==> src/rtl/scroll_pkg.sv <==
// Shared types and constants for the scrolling symbol display controller.
package scroll_pkg;

   localparam int MSG_DEPTH = 16;
   localparam int SYM_W     = 5;
   localparam int BLANK     = 0;

   typedef enum logic [1:0] {
      ST_IDLE = 2'd0,
      ST_RUN  = 2'd1,
      ST_HOLD = 2'd2
   } state_t;

   // (pos + off) mod len for len in 1..16, pos < len, off < 4.
   // Three subtractions cover the worst case of len = 1 with off = 3.
   function automatic logic [3:0] wrap_idx(input logic [3:0] pos,
                                           input logic [1:0] off,
                                           input logic [4:0] len);
      logic [4:0] sum;
      sum = {1'b0, pos} + {3'b000, off};
      for (int i = 0; i < 3; i++) begin
         if (sum >= len) sum = sum - len;
      end
      return sum[3:0];
   endfunction

endpackage

==> src/rtl/scroll_rate_div.sv <==
// Step-rate divider: emits one step every div+1 enabled cycles.
module scroll_rate_div (
   input  logic        iCLK,
   input  logic        iRST,
   input  logic        enable,
   input  logic        clear,
   input  logic [15:0] div,
   output logic        step
);

   logic [15:0] count_reg;

   assign step = enable && (count_reg == div);

   always_ff @(posedge iCLK) begin
      if (iRST || clear) begin
         count_reg <= '0;
      end else if (enable) begin
         count_reg <= step ? 16'd0 : count_reg + 16'd1;
      end
   end

endmodule

==> src/rtl/scroll_ctrl.sv <==
// Scrolls a message buffer across four registered display digits.
module scroll_ctrl #(
   parameter int MSG_DEPTH = scroll_pkg::MSG_DEPTH,
   parameter int SYM_W     = scroll_pkg::SYM_W
) (
   input  logic             iCLK,
   input  logic             iRST,
   input  logic             iWR_EN,
   input  logic [3:0]       iWR_ADDR,
   input  logic [SYM_W-1:0] iWR_DATA,
   input  logic [3:0]       iLEN,
   input  logic [15:0]      iDIV,
   input  logic             iSTART,
   input  logic             iSTOP,
   input  logic             iPAUSE,
   input  logic             iDIR,
   output logic [SYM_W-1:0] oDIG1,
   output logic [SYM_W-1:0] oDIG2,
   output logic [SYM_W-1:0] oDIG3,
   output logic [SYM_W-1:0] oDIG4,
   output logic             oBUSY,
   output logic             oWRAP
);
   import scroll_pkg::*;

   state_t            state_reg, state_next;
   logic              start_go;
   logic              step;
   logic [3:0]        pos_reg;
   logic [4:0]        len_reg;
   logic [15:0]       div_reg;
   logic              busy_reg;
   logic              wrap_reg;
   logic [SYM_W-1:0]  msg_buf [MSG_DEPTH];
   logic [SYM_W-1:0]  dig_reg [4];
   logic [3:0]        rd_idx  [4];

   always_ff @(posedge iCLK) begin
      if (iRST) state_reg <= ST_IDLE;
      else      state_reg <= state_next;
   end

   // Stop always wins; start is only honoured from IDLE.
   always_comb begin
      state_next = state_reg;
      start_go   = 1'b0;
      case (state_reg)
         ST_IDLE: begin
            if (iSTART && !iSTOP) begin
               state_next = ST_RUN;
               start_go   = 1'b1;
            end
         end
         ST_RUN: begin
            if (iSTOP)       state_next = ST_IDLE;
            else if (iPAUSE) state_next = ST_HOLD;
         end
         ST_HOLD: begin
            if (iSTOP)       state_next = ST_IDLE;
            else if (iPAUSE) state_next = ST_RUN;
         end
         default: state_next = ST_IDLE;
      endcase
   end

   scroll_rate_div u_rate_div (
      .iCLK   (iCLK),
      .iRST   (iRST),
      .enable ((state_reg == ST_RUN) && !iSTOP),
      .clear  (start_go),
      .div    (div_reg),
      .step   (step)
   );

   always_ff @(posedge iCLK) begin
      if (iRST) begin
         pos_reg  <= '0;
         len_reg  <= 5'd16;
         div_reg  <= '0;
         busy_reg <= 1'b0;
         wrap_reg <= 1'b0;
      end else begin
         busy_reg <= (state_next != ST_IDLE);
         wrap_reg <= 1'b0;
         if (start_go) begin
            pos_reg <= '0;
            len_reg <= (iLEN == 4'd0) ? 5'd16 : {1'b0, iLEN};
            div_reg <= iDIV;
         end else if (step) begin
            if (!iDIR) begin
               if ({1'b0, pos_reg} == len_reg - 5'd1) begin
                  pos_reg  <= '0;
                  wrap_reg <= 1'b1;
               end else begin
                  pos_reg <= pos_reg + 4'd1;
               end
            end else begin
               if (pos_reg == 4'd0) begin
                  pos_reg  <= 4'(len_reg - 5'd1);
                  wrap_reg <= 1'b1;
               end else begin
                  pos_reg <= pos_reg - 4'd1;
               end
            end
         end
      end
   end

   always_ff @(posedge iCLK) begin
      for (int i = 0; i < MSG_DEPTH; i++) begin
         if (iRST)                                msg_buf[i] <= '0;
         else if (iWR_EN && iWR_ADDR == 4'(i))    msg_buf[i] <= iWR_DATA;
      end
   end

   genvar gi;
   generate
      for (gi = 0; gi < 4; gi++) begin : g_rd
         assign rd_idx[gi] = wrap_idx(pos_reg, 2'(gi), len_reg);
      end
   endgenerate

   always_ff @(posedge iCLK) begin
      for (int k = 0; k < 4; k++) begin
         if (iRST || state_reg == ST_IDLE) dig_reg[k] <= SYM_W'(BLANK);
         else                              dig_reg[k] <= msg_buf[rd_idx[k]];
      end
   end

   assign oDIG1 = dig_reg[0];
   assign oDIG2 = dig_reg[1];
   assign oDIG3 = dig_reg[2];
   assign oDIG4 = dig_reg[3];
   assign oBUSY = busy_reg;
   assign oWRAP = wrap_reg;

endmodule

==> config.mk <==
export PLATFORM = ihp-sg13g2
export DESIGN_NAME = scroll_ctrl
export DESIGN_NICKNAME = d
export VERILOG_FILES = /design/src/rtl/scroll_pkg.sv /design/src/rtl/scroll_rate_div.sv /design/src/rtl/scroll_ctrl.sv
export SDC_FILE = /design/constraint.sdc
export NUM_CORES = 1
export LEC_CHECK = 0
export BUFFER_PORTS_ARGS = -buffer_cell sg13g2_buf_2
export CAP_MARGIN = 15
export CORE_ASPECT_RATIO = 1.2
export CORE_MARGIN = 20
export CORE_UTILIZATION = 25
export CTS_CLUSTER_SIZE = 4
export DETAILED_ROUTE_END_ITERATION = 10
export GPL_TIMING_DRIVEN = 1
export SLEW_MARGIN = 0
export SYNTH_ARGS = -nofsm -noshare
export SYNTH_HDL_FRONTEND = slang
export SYNTH_HIERARCHICAL = 1
export SYNTH_SLANG_ARGS = --single-unit
export TNS_END_PERCENT = 1
==> constraint.sdc <==
create_clock -name iCLK -period 7.55 [get_ports iCLK]
set_input_delay 0.3775 -clock iCLK [delete_from_list [all_inputs] [get_ports iCLK]]
set_output_delay 0.3775 -clock iCLK [all_outputs]
set_load 0.005 [all_outputs]
==> flow_metrics.env, run 1 <==
export IMPL_status="finished, violations left"
export IMPL_violations="fanout limit"
export IMPL_fin_util_pct=27.5
export IMPL_cts_resized=0
export IMPL_place_ws_ns=2.41
export IMPL_yosys_area_share_simple_pct=27.0
export IMPL_p_per_area_mw_per_mm2=95.0
export IMPL_dr_pass1_iters=5
export IMPL_avgSynthCellArea_um2=13.9
export IMPL_cp_cell_sequence="buf_1 > buf_1 > buf_1 > nand3_1 > or2_1 > and2_1 > a221oi_1 > nand3_1 > and4_1 > a221oi_1 > o21ai_1 > and2_1 > a221oi_1 > nand2_1 > a221oi_1 > xnor2_1 > buf_1 > buf_1 > mux2_1 > mux4_1 > nor2_1 > nor3_2"
export IMPL_initialDrtViolationCount=1139
export IMPL_hold_buffers=0
export IMPL_layout_min_cycle_time_ns=5.26
export IMPL_worst_setup_path_type="flip-flop to flip-flop"
export IMPL_fin_tns_setup_ns=0
export IMPL_syn2layout_area_growth_pct=8.21
export IMPL_drv_slew=0
export IMPL_taps=0
export IMPL_hold_class="primary input to flip-flop"
export IMPL_synth_xor_area_share_pct=3.03
export IMPL_final_common_cell="nand2_1"
export IMPL_rows=92
export IMPL_drv_fanout=1
export IMPL_cts_max_level=5
export IMPL_viasPerCell=6.93
export IMPL_ir_drop_v=0.00450
export IMPL_core_area_mm2=0.102
export IMPL_start_util_pct=25.4
export IMPL_grt_util_all_layers_pct=6.08
export IMPL_leakage_uw=4.74
export IMPL_fin_ws_ns=2.29
export IMPL_n_antenna_cell=0
export IMPL_relSlewSlack_pct=66.5
export IMPL_final_cell_mix="nand2_1, buf_1, o21ai_1, dfrbpq_1, tiehi"
export IMPL_cts_root_buf="buf_16"
export IMPL_cts_buffers_inserted=49
export IMPL_drive_gt1_share_pct=6.41
export IMPL_place_congestion=0.504
export IMPL_io_pins=58
export IMPL_synthCells=1867
export IMPL_cts_tree="done"
export IMPL_die_w_um=334
export IMPL_end_kind="flip-flop"
export IMPL_portBuffers=57
export IMPL_die_h_um=392
export IMPL_largest_register_ffs=80
export IMPL_overflow=0
export IMPL_dpl_hpwl_mm=49.2
export IMPL_crit_path_max_incr_delay_ns=0.48
export IMPL_worst_path_dominant_cell_family="compound AO/OA/AOI/OAI gates"
export IMPL_setup_violations_final=0
export IMPL_totalWireLength_mm=61.7
export IMPL_tightest_slew_ns=0.840
export IMPL_cp_common_cell="buf_1"
export IMPL_path_max_fanout=8
export IMPL_whs_ns=0.254
export IMPL_cts_buffer_depth=3
export IMPL_grt_setup_unrepaired="no"
export IMPL_wl_metal4_mm=5.29
export IMPL_cp_num_buf_inv=5
export IMPL_clk_pin_slew_ns=0.02
export IMPL_via_count=13800
export IMPL_yosys_warnings=4
export IMPL_grt_start_max_net_pins=17
export IMPL_finalCritPeriodShare_pct=69.7
export IMPL_startpoint_type="flip-flop"
export IMPL_yosysUniqueCellTypes=42
export IMPL_crit_slowest_cell="a221oi_1"
export IMPL_critical_path_required_ns=7.73
export IMPL_grt_pass1_wl_mm=94.3
export IMPL_dieArea_mm2=0.131
export IMPL_crit_arrival_ns=5.44
export IMPL_clk_latency_ns=0.30
export IMPL_cts_setup_buffers=0
export IMPL_wl_metal2_mm=31.4
export IMPL_seq_area_frac_synth_pct=27.4
export IMPL_routedWlPerCell_um=30.9
export IMPL_total_power_uw=2660
export IMPL_antenna_found_initial=0
export IMPL_fin_skew_ns=0.0182
export IMPL_synth_compound_gate_area_share_pct=16.9
export IMPL_cap_viol_max_count=0
export IMPL_dr_wl_metal3_mm=24.9
export IMPL_nets=2020
export IMPL_drtAntennaViolNets=0
export IMPL_synth_seq_cells=145
export IMPL_drc_errors=0
export IMPL_synth_comb_area_leader="simple AND/OR/NAND/NOR gates"
export IMPL_grt_pass1_vias=13200
export IMPL_clock_sinks=145
export IMPL_synthMuxAreaShare_pct=13.0
export IMPL_hold_viol=0
export IMPL_synth_area_mm2=0.0259
export IMPL_clock_fmax_ghz=0.190
[worst register-to-register path, stage by stage (launching register included)]
cell      delay [ns]
dfrbpq_1        0.25
buf_1           0.14
buf_1           0.17
buf_1           0.20
nand3_1         0.23
or2_1           0.23
and2_1          0.14
a221oi_1        0.38
nand3_1         0.22
and4_1          0.20
a221oi_1        0.32
o21ai_1         0.18
and2_1          0.11
a221oi_1        0.48
nand2_1         0.14
a221oi_1        0.19
xnor2_1         0.44
buf_1           0.32
buf_1           0.26
mux2_1          0.22
mux4_1          0.20
nor2_1          0.08
nor3_2          0.05
[area by class of cell]
type	count	area [um^2]
fill	6977	74000
multi-input combinational	1367	15500
sequential	145	7100
clock buffer	49	2220
timing repair buffer	236	1820
tie	145	1050
inverter	40	223
clock inverter	15	81.6
[path summary, 6_finish.rpt]
path	start	to	slack, ns	cells after the start
setup reg to reg	pos_reg[1]$_SDFFE_PP0P_	dig_reg[3][4]$_SDFF_PP0_	2.29	22
setup / recovery	pos_reg[1]$_SDFFE_PP0P_	dig_reg[3][4]$_SDFF_PP0_	2.29	22
hold reg to reg	div_reg[2]$_SDFFE_PP0P_	div_reg[2]$_SDFFE_PP0P_	0.31	2
hold / removal	iWR_DATA[3]	msg_buf[8][3]$_SDFFCE_PN0P_	0.25	3
[routing by layer]
layer	vias up	global-route usage [%]	part of all wire, %
Metal1	6785	-	-
Metal2	6352	16.1	51
Metal3	698	8.69	40
Metal4	11	0.375	8.6
Metal5	-	0	0.17
[cells by family (layout without fill, tap and decap cells)]
family	Yosys count	in the layout
AND/OR/NAND/NOR	770	770
flip-flops	145	145
XOR/XNOR	54	54
AO/OA/AOI/OAI	418	418
multiplexers	125	125
buffers and inverters	353	340
other	2	145
[power by group]
part | switching, uW | total [uW] | internal, uW
logic | 173 | 307 | 134
clock network | 337 | 1290 | 945
registers | 11.0 | 1070 | 1060
[through the flow]
stage / instances / area, um^2
final: 1997 / 28000
after CTS: 1997 / 28000
after global placement: 1933 / 25700
after floorplan: 2010 / 26900
after detailed placement: 1933 / 25700
after global routing: 1997 / 28000
[cell usage after synthesis (all sizes together)]
cell	instances	area (um^2)
nand3b	30	381
and3	10	127
nand2	213	1550
and4	13	191
mux2	70	1270
mux4	55	2100
inv	40	223
buf	313	3030
a21oi	104	949
a221oi	76	1100
nor3	40	399
nand3	63	572
nor2b	37	339
or3	15	191
xnor2	51	740
nand4	36	392
nor4	21	283
nand2b	94	858
a22oi	35	380
a21o	27	343
or2	25	229
o21ai	176	1600
and2	37	336
xor2	3	43.5
or4	20	290
nor2	116	853
tiehi	2	14.5
dfrbpq	145	7100
Power figures use the tool's default switching activity.
==> inputs of run 2 (changes only) <==
--- a/config.mk
+++ b/config.mk
@@ -5,6 +5,7 @@
 export SDC_FILE = /design/constraint.sdc
 export NUM_CORES = 1
 export LEC_CHECK = 0
+export ABC_AREA = 1
 export BUFFER_PORTS_ARGS = -buffer_cell sg13g2_buf_2
 export CAP_MARGIN = 15
 export CORE_ASPECT_RATIO = 1.2
==> constraint.sdc (replaced) <==
create_clock -name iCLK -period 4.6 [get_ports iCLK]
set_input_delay 0.23 -clock iCLK [delete_from_list [all_inputs] [get_ports iCLK]]
set_output_delay 0.23 -clock iCLK [all_outputs]
set_load 0.005 [all_outputs]
==> run 2 against run 1 <==
The flow still finishes with violations (fanout limit). Die area decreased by 16%. Global-route usage increased by 0.38 points. Clock skew decreased by 0.0031 ns. Hold slack worse by 0.16 ns. Maximum frequency rose by 27%. Highest routed layer unchanged.
==> flow_metrics.env, run 2 <==
export IMPL_status="finished, violations left"
export IMPL_violations="fanout limit"
export IMPL_viasPerCell=6.05
export IMPL_totalWireLength_mm=54.9
export IMPL_drc_errors=0
export IMPL_grt_setup_unrepaired="no"
export IMPL_cap_viol_max_count=0
export IMPL_routedWlPerCell_um=26.1
export IMPL_initialDrtViolationCount=988
export IMPL_start_util_pct=25.2
export IMPL_avgSynthCellArea_um2=11.7
export IMPL_p_per_area_mw_per_mm2=190
export IMPL_clk_latency_ns=0.31
export IMPL_yosysMostFrequentCell="nand2_1"
export IMPL_hold_viol=0
export IMPL_die_h_um=360
export IMPL_relSlewSlack_pct=61.7
export IMPL_end_kind="flip-flop"
export IMPL_cts_setup_buffers=0
export IMPL_final_cells=2104
export IMPL_antenna_found_initial=0
export IMPL_synth_top_area_share_pct=33.2
export IMPL_grt_util_all_layers_pct=6.46
export IMPL_rows=84
export IMPL_worst_setup_path_type="flip-flop to flip-flop"
export IMPL_synthCells=1825
export IMPL_yosys_top_cells_count="nand2_1, nand3_1, inv_1"
export IMPL_yosys_top_cells_area="dfrbpq_1, nand2_1, nand3_1"
export IMPL_overflow=0
export IMPL_drv_slew=0
export IMPL_seq_area_frac_synth_pct=33.2
export IMPL_tightest_slew_ns=0.960
export IMPL_synth_seq_cells=145
export IMPL_setup_violations_final=0
export IMPL_cts_buffer_depth=3
export IMPL_io_pins=58
export IMPL_path_max_fanout=8
export IMPL_cts_tree="done"
export IMPL_ir_drop_v=0.00421
export IMPL_place_congestion=0.525
export IMPL_synth_area_mm2=0.0214
export IMPL_hold_class="primary input to flip-flop"
export IMPL_final_common_cell="nand2_1"
export IMPL_fin_tns_setup_ns=0
export IMPL_cp_common_cell="nand2_2"
export IMPL_core_area_mm2=0.0847
export IMPL_clock_fmax_ghz=0.241
export IMPL_hold_buffers=0
export IMPL_drive_gt1_share_pct=9.08
export IMPL_taps=0
export IMPL_largest_register_ffs=80
export IMPL_clk_pin_slew_ns=0.02
export IMPL_synthFlopType="dfrbpq_1"
export IMPL_syn2layout_area_growth_pct=16.4
export IMPL_crit_arrival_ns=4.32
export IMPL_dr_pass1_iters=5
export IMPL_die_w_um=307
export IMPL_startpoint_type="flip-flop"
export IMPL_n_antenna_cell=0
export IMPL_final_cell_mix="nand2_1, nand3_1, inv_1, o21ai_1"
export IMPL_whs_ns=0.0976
export IMPL_layout_min_cycle_time_ns=4.15
export IMPL_yosys_area_top_type="dfrbpq_1"
export IMPL_clock_sinks=145
export IMPL_leakage_uw=3.81
export IMPL_grt_pass1_wl_mm=83.4
export IMPL_yosys_warnings=4
export IMPL_placed_cells_incl_taps=2040
export IMPL_cts_max_level=5
export IMPL_via_count=12700
export IMPL_fin_skew_ns=0.0150
export IMPL_crit_slowest_cell="buf_1"
export IMPL_dieArea_mm2=0.111
export IMPL_yosysUniqueCellTypes=34
export IMPL_critical_path_required_ns=4.77
export IMPL_hold_depth=3
export IMPL_multi_input_area_mm2=0.0119
export IMPL_dpl_hpwl_mm=44.3
export IMPL_nets=2127
export IMPL_drv_fanout=1
export IMPL_portBuffers=57
export IMPL_finalCritPeriodShare_pct=90.3
export IMPL_seq_area_mm2=0.00710
export IMPL_cts_buffers_inserted=49
export IMPL_drtAntennaViolNets=0
export IMPL_worstSetupStartpoint="pos_reg[0]$_SDFFE_PP0P_"
export IMPL_crit_path_max_incr_delay_ns=0.21
export IMPL_hp_start="iDIV[14]"
export IMPL_grt_start_max_net_pins=17
export IMPL_regToRegStartpoint="pos_reg[0]$_SDFFE_PP0P_"
export IMPL_grt_pass1_vias=12300
export IMPL_nFillCells=5952
export IMPL_rr_worst_depth=36
export IMPL_cts_root_buf="buf_16"
export IMPL_cts_resized=0
[run 2: changes by cell type in the layout (fill, tap and decap cells not counted), moves of 28 or more]
cell,previous run,this run
mux2_1,70,1
nand3_1,63,344
a221oi_1,76,0
o21ai_1,176,146
nand3b_1,30,2
mux4_1,55,0
inv_1,52,212
nand2_2,1,49
nand2b_1,93,14
and2_1,37,6
nand2_1,212,470
a22oi_1,35,4
buf_1,179,116
[run 2: final cells by class]
cell class	count	area share (%)
flip-flops and latches	145	28.5
multi-input cells	1367	47.8
clock inverters	15	0.328
tie cells	145	4.23
clock buffers	49	8.92
inverters	210	4.76
repair buffers	173	5.46
[run 2: cell families (layout without fill, tap and decap cells)]
kind of cell	after synthesis	after routing	share of synthesized area, %
AO/OA/AOI/OAI	257	257	11.0
buffers and inverters	311	447	11.1
flip-flops	145	145	33.2
XOR/XNOR	51	51	3.46
multiplexers	1	1	0.0848
AND/OR/NAND/NOR	1058	1058	41.1
other	2	145	0.0678
[run 2: final timing paths]
kind / to / slack, ns
max: dig_reg[3][1]$_SDFF_PP0_ / 0.45
min: div_reg[14]$_SDFFE_PP0P_ / 0.1
max reg2reg: dig_reg[3][1]$_SDFF_PP0_ / 0.45
min reg2reg: msg_buf[7][4]$_SDFFCE_PN0P_ / 0.29
[run 2: stage by stage]
| stage | total power, uW | util (%) | instance area [um^2] | worst slack (ns) |
|---|---|---|---|---|
| after floorplan | 2460 | - | 22400 | 1.71 |
| after global routing | 4920 | 29.4 | 24900 | 0.0920 |
| after global placement | 2610 | 26.7 | 22600 | 0.662 |
| after CTS | 4740 | 29.4 | 24900 | 0.531 |
| final | 4730 | 29.4 | 24900 | 0.448 |
| after detailed placement | 2620 | 26.7 | 22600 | 0.556 |
[run 2: routing by layer]
layer | track usage, % | vias to the layer above | wire (um)
Metal3 | 10.2 | 564 | 23600
Metal4 | 0.414 | 16 | 4510
Metal5 | 0 | - | 100
Metal1 | - | 6428 | -
Metal2 | 15.8 | 5716 | 26700
[run 2: worst max-delay path: cells and delay by family, from the launching register on]
kind / cells / cell delay (ns)
buffers and inverters: 8 / 1.32
AO/OA/AOI/OAI: 5 / 0.52
XOR/XNOR: 1 / 0.09
AND/OR/NAND/NOR: 22 / 1.91
flip-flops: 1 / 0.18
[run 2: where the power goes]
group	internal, uW	switching, uW
Sequential	1750	16.1
Combinational	292	565
Clock	1550	552
Total	3590	1130
